File: config.mk
export PLATFORM = ihp-sg13g2
export DESIGN_NAME = load_store_unit
export DESIGN_NICKNAME = d
export VERILOG_FILES = /design/src/rtl/lsu_pkg.sv /design/src/rtl/lsu_byte_lane.sv /design/src/rtl/load_store_unit.sv
export SDC_FILE = /design/constraint.sdc
export NUM_CORES = 1
export LEC_CHECK = 0
export BUFFER_PORTS_ARGS = -buffer_cell sg13g2_buf_2
export CORE_UTILIZATION = 49
export DETAILED_ROUTE_END_ITERATION = 16
export GPL_TIMING_DRIVEN = 1
export PLACE_DENSITY_LB_ADDON = 0.2
export SYNTH_ARGS = -nofsm -noshare
export SYNTH_HDL_FRONTEND = slang
export SYNTH_SLANG_ARGS = --single-unit
File: constraint.sdc
create_clock -name clk -period 1.15 [get_ports clk]
set_input_delay 0.23 -clock clk [delete_from_list [all_inputs] [get_ports clk]]
set_output_delay 0.23 -clock clk [all_outputs]
set_load 0.1 [all_outputs]
File: src/rtl/lsu_pkg.sv
// Shared types and constants for the load/store unit.
// RMW states exist only when LSU_BYTE_ACCESS_EN is defined.
package lsu_pkg;

    localparam int ADDR_W_DEF = 16;
    localparam int DATA_W_DEF = 16;
    localparam int RD_W_DEF   = 3;

    // Byte-lane select, taken from bit 0 of the byte address.
    localparam logic LANE_LO = 1'b0;
    localparam logic LANE_HI = 1'b1;

    typedef enum logic [2:0] {
        IDLE   = 3'd0,
        LOAD   = 3'd1,
        STORE  = 3'd2
`ifdef LSU_BYTE_ACCESS_EN
        ,
        RMW_RD = 3'd3,
        RMW_WR = 3'd4
`endif
    } state_t;

endpackage

File: src/rtl/lsu_byte_lane.sv
// Combinational byte extract / extend / merge for a 16-bit memory word.
// Only instantiated when LSU_BYTE_ACCESS_EN is defined.
module lsu_byte_lane
    import lsu_pkg::*;
#(
    parameter int DATA_W = DATA_W_DEF
) (
    input  logic [DATA_W-1:0] word,
    input  logic              lane,
    input  logic              sext,
    input  logic [7:0]        wbyte,
    output logic [DATA_W-1:0] load_data,
    output logic [DATA_W-1:0] merged
);

    logic [7:0] byte_sel;

    always_comb begin
        byte_sel  = (lane == LANE_HI) ? word[15:8] : word[7:0];
        load_data = {{(DATA_W-8){sext & byte_sel[7]}}, byte_sel};
        merged    = word;
        if (lane == LANE_HI) begin
            merged[15:8] = wbyte;
        end else begin
            merged[7:0]  = wbyte;
        end
    end

endmodule

File: src/rtl/load_store_unit.sv
// Load/store unit: one memory request at a time between execute and data memory.
// Define LSU_BYTE_ACCESS_EN to add byte loads (zero/sign-extended) and read-modify-write byte stores.
module load_store_unit
    import lsu_pkg::*;
#(
    parameter int ADDR_W = ADDR_W_DEF,
    parameter int DATA_W = DATA_W_DEF,
    parameter int RD_W   = RD_W_DEF
) (
    input  logic              clk,
    input  logic              rst_n,
    input  logic              req_valid,
    output logic              req_ready,
    input  logic              req_load,
    input  logic              req_byte,
    input  logic              req_sext,
    input  logic [ADDR_W-1:0] req_addr,
    input  logic [DATA_W-1:0] req_wdata,
    input  logic [RD_W-1:0]   req_rd,
    output logic              mem_rd,
    output logic              mem_wr,
    output logic [ADDR_W-1:0] mem_addr,
    output logic [DATA_W-1:0] mem_wdata,
    input  logic [DATA_W-1:0] mem_rdata,
    output logic              wb_valid,
    output logic [RD_W-1:0]   wb_rd,
    output logic [DATA_W-1:0] wb_data,
    output logic              busy
);

    state_t            state, state_next;
    logic              transfer;
    logic [RD_W-1:0]   rd_q;
    logic [ADDR_W-1:0] addr_map;
    logic [DATA_W-1:0] load_result;

`ifdef LSU_BYTE_ACCESS_EN
    logic              byte_q;
    logic              lane_q;
    logic              sext_q;
    logic [DATA_W-1:0] lane_load;
    logic [DATA_W-1:0] lane_merged;

    assign addr_map    = {1'b0, req_addr[ADDR_W-1:1]};
    assign load_result = byte_q ? lane_load : mem_rdata;

    // Store byte comes from mem_wdata[7:0], which holds req_wdata until RMW_RD closes.
    lsu_byte_lane #(.DATA_W(DATA_W)) u_byte_lane (
        .word      (mem_rdata),
        .lane      (lane_q),
        .sext      (sext_q),
        .wbyte     (mem_wdata[7:0]),
        .load_data (lane_load),
        .merged    (lane_merged)
    );
`else
    logic unused_byte_cfg;

    assign unused_byte_cfg = req_byte ^ req_sext;
    assign addr_map        = req_addr;
    assign load_result     = mem_rdata;
`endif

    assign req_ready = rst_n && (state == IDLE);
    assign transfer  = req_valid && req_ready;
    assign busy      = (state != IDLE);

    always_comb begin
        state_next = state;
        mem_rd     = 1'b0;
        mem_wr     = 1'b0;
        case (state)
            IDLE: begin
                if (transfer) begin
                    if (req_load) begin
                        state_next = LOAD;
                    end else begin
                        state_next = STORE;
`ifdef LSU_BYTE_ACCESS_EN
                        if (req_byte) state_next = RMW_RD;
`endif
                    end
                end
            end
            LOAD: begin
                mem_rd     = 1'b1;
                state_next = IDLE;
            end
            STORE: begin
                mem_wr     = 1'b1;
                state_next = IDLE;
            end
`ifdef LSU_BYTE_ACCESS_EN
            RMW_RD: begin
                mem_rd     = 1'b1;
                state_next = RMW_WR;
            end
            RMW_WR: begin
                mem_wr     = 1'b1;
                state_next = IDLE;
            end
`endif
            default: state_next = IDLE;
        endcase
        // Reset aborts any in-flight access before it reaches memory.
        if (!rst_n) begin
            mem_rd = 1'b0;
            mem_wr = 1'b0;
        end
    end

    always_ff @(posedge clk) begin
        if (!rst_n) begin
            state     <= IDLE;
            wb_valid  <= 1'b0;
            wb_rd     <= '0;
            wb_data   <= '0;
            mem_addr  <= '0;
            mem_wdata <= '0;
            rd_q      <= '0;
`ifdef LSU_BYTE_ACCESS_EN
            byte_q    <= 1'b0;
            lane_q    <= LANE_LO;
            sext_q    <= 1'b0;
`endif
        end else begin
            state    <= state_next;
            wb_valid <= (state == LOAD);
            if (transfer) begin
                mem_addr <= addr_map;
                rd_q     <= req_rd;
                if (!req_load) mem_wdata <= req_wdata;
`ifdef LSU_BYTE_ACCESS_EN
                byte_q   <= req_byte;
                lane_q   <= req_addr[0];
                sext_q   <= req_sext;
`endif
            end
            if (state == LOAD) begin
                wb_rd   <= rd_q;
                wb_data <= load_result;
            end
`ifdef LSU_BYTE_ACCESS_EN
            if (state == RMW_RD) mem_wdata <= lane_merged;
`endif
        end
    end

endmodule

* Yosys cells after proc, flatten, opt, wreduce, memory -nomap -nowiden
Index checks and enable logic that the tools add are counted.
Storage, ports and cells: register bits after elaboration 58, latch bits 0, RAM bits 0, ROM bits 0, logic and storage cells 21, memories kept 0
Operators by class: add/subtract/negate cells 0, $mul 0, div/mod/pow operators 0, $lt $le $gt $ge 0, eq/ne operators 2, shift-type cells 0, mux-type cells 5, bitwise logic cells 1, reduce and logical (&&, ||, !) cells 6
Operators with widths (number):
- 2-to-1 mux 1 bit | 4
- AND reduction 2 bit | 2
- equality test 3 x 1 -> 1 bit, second input constant | 1
- equality test 3 x 2 -> 1 bit, second input constant | 1
- zero test 3 bit | 1
- nonzero test 3 bit | 1
- logical AND 1 bit | 2
- 2-to-1 mux 2 bit | 1
- NOT 1 bit | 1

* Depth between registers and ports, before layout
Gate-level depths: netlist of the first run.
depth in word-level cells 4, depth in mapped cells 6

* Least setup slack after synthesis of the first run
No wires, ideal clock.
kind input -> output, start input port rst_n, end output port mem_rd, data arrival time 970 ps, data required time 920 ps, path slack -50 ps, stages on the path 4, cell sequence buf_2 > buf_1 > buf_1 > and2_1
On the way: word-level cells in the longest chain between the ends 1
Ends and longest elaborated chain:
- start: declaration | RTL line load_store_unit.sv:11 | input logic rst_n,
- 2-to-1 mux 1 bit | RTL line load_store_unit.sv:106 | if (!rst_n) begin
- end: declaration | RTL line load_store_unit.sv:20 | output logic mem_rd,
No other way between the ends.

* Worst setup path after layout of the first run
start register state[1], end output port req_ready
On the way: word-level cells in the longest chain between the ends 2
Ends and longest elaborated chain:
- start: declaration | RTL line load_store_unit.sv:31 | state_t state, state_next;
- start signal: assignment | RTL line load_store_unit.sv:127 | state <= state_next;
- zero test 3 bit | RTL line load_store_unit.sv:64 | assign req_ready = rst_n && (state == IDLE);
- logical AND 1 bit | RTL line load_store_unit.sv:64
- end: declaration | RTL line load_store_unit.sv:13 | output logic req_ready,
No other way between the ends.

==> reports/metrics.yaml, run 1 <==
setup_viol: 0
drt_iter0_drc: 92
drc_errors: 0
cts_sinks: 57
dpl.hpwl_um: 7867
area_delta_synth_final_pct: 46.44
crit_type: "reg2out"
initial_core_util: 0.5199
synth-seq-cells: 57
cp.arrival_ns: 0.91
clockRootBuffer: "buf_4"
final_hold_viol_count: 0
die_x_um: 130.9
grt-ovfl-total: 0
status: "complete, but fails checks"
vias_per_cell: 4.715
fin_util: 0.7613
critPathLaunchType: "register"
fin_crit_ns: 1.144
slew_headroom: 0.9108
fmax_ghz: 0.8740
crit_path_end_kind: "output pin"
diodes: 0
clock_latency_ns: 0.32
power.density_nw_per_um2: 782.6
syn_area_per_cell_um2: 20.86
yosysWarnings: 1
routedWlPerCell_um: 23.56
num_tap_cells: 0
core_region_area_um2: 8666
ant_nets: 0
grt_use_total: 0.08100
crit_fanout: 4
multi_input_area_um2: 1539
postLayoutCellArea_um2: 6597
rows: 24
synth_compound_area_frac: 0.03826
die_area_um2: 17130
path_clk_slew_ns: 0.03
synth_xor_xnor_area_share: 0
min_path_type: "in2reg"
maxCapViolCount: 0
syn_inst: 216
violations: "max-fanout violations"
placed_cell_area_um2: 6107
cts_made_buffers: 17
place.gp.congestion: 0.5556
grt_start_max_net_pins: 17
port_buffers: 110
worstMarginPinSlew_ns: 0.2236
final_max_slew_viol_count: 0
synth_comb_area_leader: "simple AND/OR/NAND/NOR gates"
rsz0062_at_grt: "true"
grt_pass1_wl_um: 14980
p_leak_uw: 0.1848
die_h_um: 130.9
skew_ns: 0.003583
required_ns: 0.92
cts.path.max_buffers: 2
n_fill_cell: 359
pin_count: 113
ys_seq_area_frac: 0.6198
synth-simple-area-share: 0.1599
synth.area.mux_share: 0.1410
drive_above_1_share: 0.3357
num_vias: 1966
yosys.cell_types.count: 15
total_power_uw: 5163
netlist_area_um2: 4505
layout_setup_ws_ns: 0.005810
h-tree-depth: 4
cts_tree: "done"
fin_crit_sh: 0.9949
seq_area_um2: 2796
drt_first_pass_iters: 4
dpl_worst_slack_ns: 0.1040
worst_hold_slack_ns: 0.06090
wirelength_um: 9825
fin_nets: 469
fanout_violations: 1
ir_worst_vdd_mv: 17.50
holdBufCountCts: 0
antenna_found_initial: 0
grt_pass1_vias: 2171
## area by class of cell
type / count / share of cell area
Sequential cell: 57 / 0.4238
Inverter: 4 / 0.003300
Clock inverter: 7 / 0.005776
Timing Repair Buffer: 138 / 0.2118
Tie cell: 57 / 0.06271
Multi-Input combinational cell: 137 / 0.2332
Clock buffer: 17 / 0.05941
## flip-flops by register name (all words and copies together), names as in the netlist
name       cells
mem_addr      16
mem_wdata     16
rd_q           3
state          2
wb_data       16
wb_rd          3
wb_valid       1
## power by group
group          switching [µW]  internal, µW
Sequential               30.5          2810
Combinational             480           210
Clock                     573          1060
Total                    1080          4080
## critical path, stage by stage (launching register included)
cell and delay [ns]:
dfrbpq_2 0.19, nor2_2 0.09, buf_8 0.09, and2_2 0.12, buf_16 0.09
## layout by cell type, fill, tap and decap left out, types with 2 or more instances in the layout
| master | n |
|---|---|
| nand3_1 | 20 |
| buf_16 | 3 |
| o21ai_1 | 19 |
| tiehi | 57 |
| and2_1 | 39 |
| buf_8 | 20 |
| buf_2 | 107 |
| and2_2 | 2 |
| buf_4 | 4 |
| dfrbpq_1 | 55 |
| nand2_1 | 19 |
| dfrbpq_2 | 2 |
| buf_1 | 21 |
| inv_1 | 11 |
| mux2_1 | 35 |
## cell families (layout without fill, tap and decap cells)
family / count (synthesis) / count (layout)
flip-flops: 57 / 57
multiplexers: 35 / 35
other: 1 / 57
buffers and inverters: 21 / 166
AND/OR/NAND/NOR: 83 / 83
AO/OA/AOI/OAI: 19 / 19
## per-layer routing
layer / part of all wire / wire length, µm / vias up / GRT usage
Metal4: 0.0037 / 36 / 0 / 0
Metal3: 0.41 / 3986 / 10 / 0.1170
Metal5: 0 / 0 / - / 0
Metal2: 0.59 / 5801 / 844 / 0.2206
Metal1: - / - / 1112 / -
## stage by stage
step,std cells,TNS [ns]
6_report,417,0
3_3_place_gp,389,0
5_1_grt,417,-0.06234
4_1_cts,417,0
3_5_place_dp,389,0
2_1_floorplan,272,0
## timing repair
action | CTS | global route
endpoints found under the setup margin | 3 | 3
pin swaps | 1 | 1
setup buffers | 4 | 0
resized for setup | 6 | 1
gates cloned | 0 | 0
## final timing paths
| check | startpoint | end | slack (ns) | cells after the start |
|---|---|---|---|---|
| setup / recovery | state[1]$_SDFFE_PN0P_ | req_ready | 0.006 | 4 |
| hold / removal | req_load | state[0]$_SDFFE_PN0P_ | 0.06 | 2 |
| setup reg to reg | state[1]$_SDFFE_PN0P_ | mem_wdata[11]$_SDFFE_PN0P_ | 0.09 | 5 |
| hold reg to reg | mem_addr[1]$_SDFFE_PN0P_ | mem_addr[1]$_SDFFE_PN0P_ | 0.29 | 2 |
## synth_stat cells
master	n	area, µm²
buf_8	1	23.59
o21ai_1	19	172.4
buf_1	10	72.58
mux2_1	35	635.0
nand3_1	20	181.4
dfrbpq_1	57	2792
nand2_1	19	137.9
nor2_1	1	7.258
tiehi	1	7.258
and2_1	41	372.0
buf_2	5	45.36
and3_1	1	12.70
inv_1	4	21.77
buf_4	1	14.52
nor2b_1	1	9.072
No activity file was read; power rests on OpenSTA's default activity.
==> inputs of run 2 (changes only) <==
CORE_UTILIZATION = 44   (was 49)
clock period = 0.9 ns   (was 1.15 ns; I/O delays follow)
==> reports/metrics.yaml, run 2 (synthesis gave the netlist of run 1 again) <==
antenna_found_initial: 0
fmax_ghz: 0.9394
rows: 26
crit_type: "reg2out"
clockRootBuffer: "buf_4"
worstMarginPinSlew_ns: 0.1875
setup_viol: 7
wl_metal3_um: 4220
routedWlPerCell_um: 24.05
fanout_violations: 1
worst_hold_slack_ns: 0.01176
fin_crit_sh: 1.183
required_ns: 0.72
cts_sinks: 57
num_vias: 2105
grt-ovfl-total: 0
pwr-share-seq: 0.534
grt_pass1_vias: 2213
critPathLaunchType: "register"
vias_per_cell: 4.850
crit_fanout: 3
final_cells: 434
die_x_um: 136.2
ant_nets: 0
cts_tree: "done"
p_leak_uw: 0.2263
violations: "max-fanout violations, negative setup slack"
final_common_cell: "buf_8"
grt_start_max_net_pins: 17
grt_use_total: 0.07559
fin_util: 0.7740
netSwitchingPower_uw: 1426
diodes: 0
place.gp.congestion: 0.5086
drc_errors: 0
routed.top_layer: "Metal4"
power.density_nw_per_um2: 892.8
fin_nets: 486
n_fill_cell: 403
cts_made_buffers: 17
skew_ns: 0.003581
slew_headroom: 0.9252
min_path_type: "in2reg"
drt_iter0_drc: 176
wl_metal2_um: 5988
h-tree-depth: 4
final_hold_viol_count: 0
drt_first_pass_iters: 4
reg_top3: "mem_addr x16, mem_wdata x16, wb_data x16"
area_delta_synth_final_pct: 70.20
dr_wl_metal4_um: 230
final_max_slew_viol_count: 0
fin_crit_ns: 1.065
mostFrequentLayoutCells: "buf_8, buf_2, tiehi"
dp.cells: 398
cp.arrival_ns: 0.88
num_tap_cells: 0
p_comb_frac: 0.160
die_area_um2: 18550
grt_pass1_wl_um: 14840
status: "complete, but fails checks"
drive_above_1_share: 0.3756
clock_latency_ns: 0.33
p_int_uw: 5419
dpl.hpwl_um: 7499
initial_core_util: 0.4548
wirelength_um: 10440
path_clk_slew_ns: 0.03
crit_path_end_kind: "output pin"
core_region_area_um2: 9907
maxCapViolCount: 0
layout_setup_ws_ns: -0.1645
port_buffers: 110
clkPwrFrac: 0.306
pin_count: 113
p_sw_frac: 0.2083
rsz0062_at_grt: "true"
cts.path.max_buffers: 2
ir_worst_vdd_mv: 12.98
die_h_um: 136.2
run 2: cell types whose count changed in the layout (fill, tap and decap cells not counted), sizes merged:
cell / before / now
buf: 155 / 164
dlygate4sd3: 0 / 8
run 2: power groups by stage:
stage	Sequential, µW	Combinational (µW)	Clock, µW
after global routing	3660	1150	2250
final	3650	1100	2090
after floorplan	4030	238	0
after detailed placement	3660	907	0
after CTS	3630	971	2120
after global placement	3650	897	0
run 2: final cells by class:
cell class | instances | area (µm²) | area share
Tie cell | 57 | 413.7 | 0.05395
Timing Repair Buffer | 155 | 2455 | 0.3202
Clock inverter | 7 | 38.10 | 0.004969
Inverter | 4 | 23.59 | 0.003076
Clock buffer | 17 | 391.9 | 0.05111
Multi-Input combinational cell | 137 | 1540 | 0.2009
Sequential cell | 57 | 2805 | 0.3658
run 2: final timing paths:
kind | startpoint | to | slack, ns | cells after the start
worst max-delay path | state[1]$_SDFFE_PN0P_ | req_ready | -0.16 | 4
worst min-delay path | req_load | state[0]$_SDFFE_PN0P_ | 0.01 | 2
worst max register to register | state[1]$_SDFFE_PN0P_ | wb_data[5]$_SDFFE_PN0P_ | -0.01 | 6
worst min register to register | rd_q[0]$_SDFFE_PN0P_ | rd_q[0]$_SDFFE_PN0P_ | 0.31 | 2
run 2: per-stage QoR:
step / setup slack (ns) / power (µW) / TNS (ns) / cell area (µm²)
2_1_floorplan: -0.02867 / 4270 / -0.02867 / 4935
3_3_place_gp: -0.03138 / 4548 / -0.2047 / 6300
3_5_place_dp: -0.06308 / 4563 / -0.7342 / 6300
4_1_cts: -0.2182 / 6726 / -2.925 / 7056
5_1_grt: -0.2366 / 7067 / -2.458 / 7668
6_report: -0.1645 / 6846 / -0.4947 / 7668
run 2: layer usage:
| layer | up-vias | GRT usage |
|---|---|---|
| Metal5 | - | 0 |
| Metal1 | 1145 | - |
| Metal3 | 33 | 0.1135 |
| Metal2 | 927 | 0.1973 |
| Metal4 | 0 | 0.001527 |
run 2: critical path, stage by stage, from the launching register on:
cell	delay [ns]
dfrbpq_2	0.19
nor2_2	0.06
buf_2	0.09
and2_2	0.12
buf_16	0.09
run 2: repair_timing:
action | in CTS | in global routing
setup endpoints to repair | 60 | 109
resized for setup | 58 | 59
hold buffers | 0 | 8
setup buffers | 3 | 3
pin swaps | 1 | 4
endpoints found under the hold margin | 0 | 8
==> inputs of run 3 (changes only) <==
ABC_AREA = 1   (was unset)
CORE_UTILIZATION = 49   (was 44)
SYNTH_HIERARCHICAL = 1   (was unset)
clock period = 1.1 ns   (was 0.9 ns; I/O delays follow)
==> reports/metrics.yaml, run 3 <==
ys_seq_area_frac: 0.5924
synth.area.top_cells: "dfrbpq_1, inv_1, o21ai_1"
cts_sinks: 57
min_path_type: "in2reg"
core_region_area_um2: 9208
rsz0062_at_grt: "true"
die_area_um2: 17710
n_fill_cell: 451
timing.rr.start: "state[0]$_SDFFE_PN0P_"
maxCapViolCount: 0
layout_setup_ws_ns: -0.009082
required_ns: 0.88
setup_viol: 1
drt_first_pass_iters: 4
final_common_cell: "buf_2"
dpl_worst_slack_ns: 0.03086
fin_crit_sh: 1.008
worst_hold_slack_ns: 0.05420
reg_top3: "mem_addr x16, mem_wdata x16, wb_data x16"
final_max_slew_viol_count: 0
netSwitchingPower_uw: 1214
mostFrequentLayoutCells: "buf_2, inv_1, tiehi"
ys_top_cells_by_count: "inv_1, dfrbpq_1, o21ai_1"
ant_nets: 0
dpl.hpwl_um: 7754
reg2reg_to: "wb_data[1]$_SDFFE_PN0P_"
grt_use_total: 0.07742
final_cells: 507
crit_end: "mem_rd"
area_delta_synth_final_pct: 43.53
initial_core_util: 0.5119
crit_chain: "nor2b_2 > and2_2 > buf_16"
die_h_um: 133.1
synth-seq-cells: 57
grt_start_max_net_pins: 17
p_int_uw: 4260
crit_path_end_kind: "output pin"
num_vias: 2334
ir_worst_vdd_mv: 9.443
p_leak_uw: 0.1942
drive_above_1_share: 0.2742
setup_tns_ns: -0.009082
crit_path_max_incr_delay_ns: 0.20
fanout_violations: 1
grt-ovfl-total: 0
critPathBufInv: 1
routedWlPerCell_um: 18.95
p_comb_frac: 0.141
h-tree-depth: 4
crit_fanout: 4
grt_pass1_vias: 2426
crit_type: "reg2out"
wirelength_um: 9607
cts.path.max_buffers: 2
critPathLaunchType: "register"
antenna_found_initial: 0
syn_area_per_cell_um2: 15.56
cp.arrival_ns: 0.89
clockRootBuffer: "buf_4"
die_x_um: 133.1
yosysWarnings: 3
synth_ff_type: "dfrbpq_1"
diodes: 0
slew_headroom: 0.9097
path_depth: 3
r2r_slack_ns: 0.12
synthMostInstantiatedCell: "inv_1"
cts_tree: "done"
worstMarginPinSlew_ns: 0.2265
pin_count: 113
status: "complete, but fails checks"
drt_iter0_drc: 94
path_clk_slew_ns: 0.03
vias_per_cell: 4.604
dp.cells: 480
cts_made_buffers: 17
final_hold_viol_count: 0
netlist_area_um2: 4714
place.gp.congestion: 0.5367
power.density_nw_per_um2: 809.2
cpLargestDelayFamily: "simple AND/OR/NAND/NOR gates"
clkPwrFrac: 0.313
crit_path_start: "state[0]$_SDFFE_PN0P_"
port_buffers: 110
fmax_ghz: 0.9016
synth.top_cell.area_share: 0.5924
yosysTopAreaCell: "dfrbpq_1"
grt_pass1_wl_um: 14890
pwr-share-seq: 0.546
reg2reg_depth: 5
cp_slowest_cell: "dfrbpq_2"
violations: "max-fanout violations, negative setup slack"
p_sw_frac: 0.2218
drc_errors: 0
skew_ns: 0.002954
num_tap_cells: 0
fin_nets: 559
yosys.cell_types.count: 17
rows: 25
clock_latency_ns: 0.33
fin_crit_ns: 1.109
syn_inst: 303
==> run 3: routing by layer <==
layer	GRT usage	vias to the layer above	wire (µm)
Metal5	0	-	0
Metal3	0.1287	25	4412
Metal1	-	1330	-
Metal4	0	0	49
Metal2	0.1876	979	5145
==> run 3: worst min-delay path by stage <==
stage                                    start                 endpoint  slack, ns  cells after the start
after detailed placement  rd_q[1]$_SDFFE_PN0P_    wb_rd[1]$_SDFFE_PN0P_       0.28                      2
after global placement    rd_q[0]$_SDFFE_PN0P_    wb_rd[0]$_SDFFE_PN0P_       0.28                      2
after global routing              mem_rdata[5]  wb_data[5]$_SDFFE_PN0P_       0.03                      3
final                             mem_rdata[7]  wb_data[7]$_SDFFE_PN0P_       0.05                      3
after CTS                         mem_rdata[5]  wb_data[5]$_SDFFE_PN0P_       0.04                      3
after floorplan           rd_q[0]$_SDFFE_PN0P_    wb_rd[0]$_SDFFE_PN0P_       0.27                      2
==> run 3: timing repair <==
action / CTS / global route
endpoints found under the setup margin: 4 / 4
pin swaps: 2 / 2
resized for setup: 4 / 1
hold buffers: 0 / 0
setup buffers: 2 / 1
==> run 3: worst min-delay path: cells and delay by family <==
family,cells,cell delay [ns]
buf+inv,2,0.09
compound gates,1,0.05
==> run 3: metrics by stage <==
stage / total power (µW) / area (µm²) / util
detailed placement: 3782 / 6300 / 0.6841
CTS: 5508 / 6753 / 0.7334
global placement: 3770 / 6300 / 0.6841
finish: 5475 / 6766 / 0.7348
global route: 5668 / 6766 / 0.7348
floorplan: 3562 / 5129 / -
==> run 3: area by class of cell <==
class / count / area, µm² / share of cell area
Multi-Input combinational cell: 149 / 1343 / 0.1984
Clock buffer: 17 / 391.9 / 0.05792
Inverter: 75 / 408.2 / 0.06034
Timing Repair Buffer: 145 / 1375 / 0.2033
Sequential cell: 57 / 2796 / 0.4132
Tie cell: 57 / 413.7 / 0.06114
Clock inverter: 7 / 38.10 / 0.005632
==> run 3: power groups by stage <==
stage / clock, µW / combinational (µW) / sequential, µW
4_1_cts: 1750 / 774 / 2990
5_1_grt: 1850 / 825 / 2990
3_3_place_gp: 0 / 760 / 3010
2_1_floorplan: 0 / 200 / 3360
3_5_place_dp: 0 / 768 / 3010
6_report: 1710 / 774 / 2990
==> run 3: kinds of logic (layout without fill, tap and decap cells) <==
kind of cell	Yosys count	in the layout	share of synthesized area
AO/OA/AOI/OAI	57	57	0.1097
buffers and inverters	96	244	0.1239
AND/OR/NAND/NOR	92	92	0.1724
other	1	57	0.001540
flip-flops	57	57	0.5924
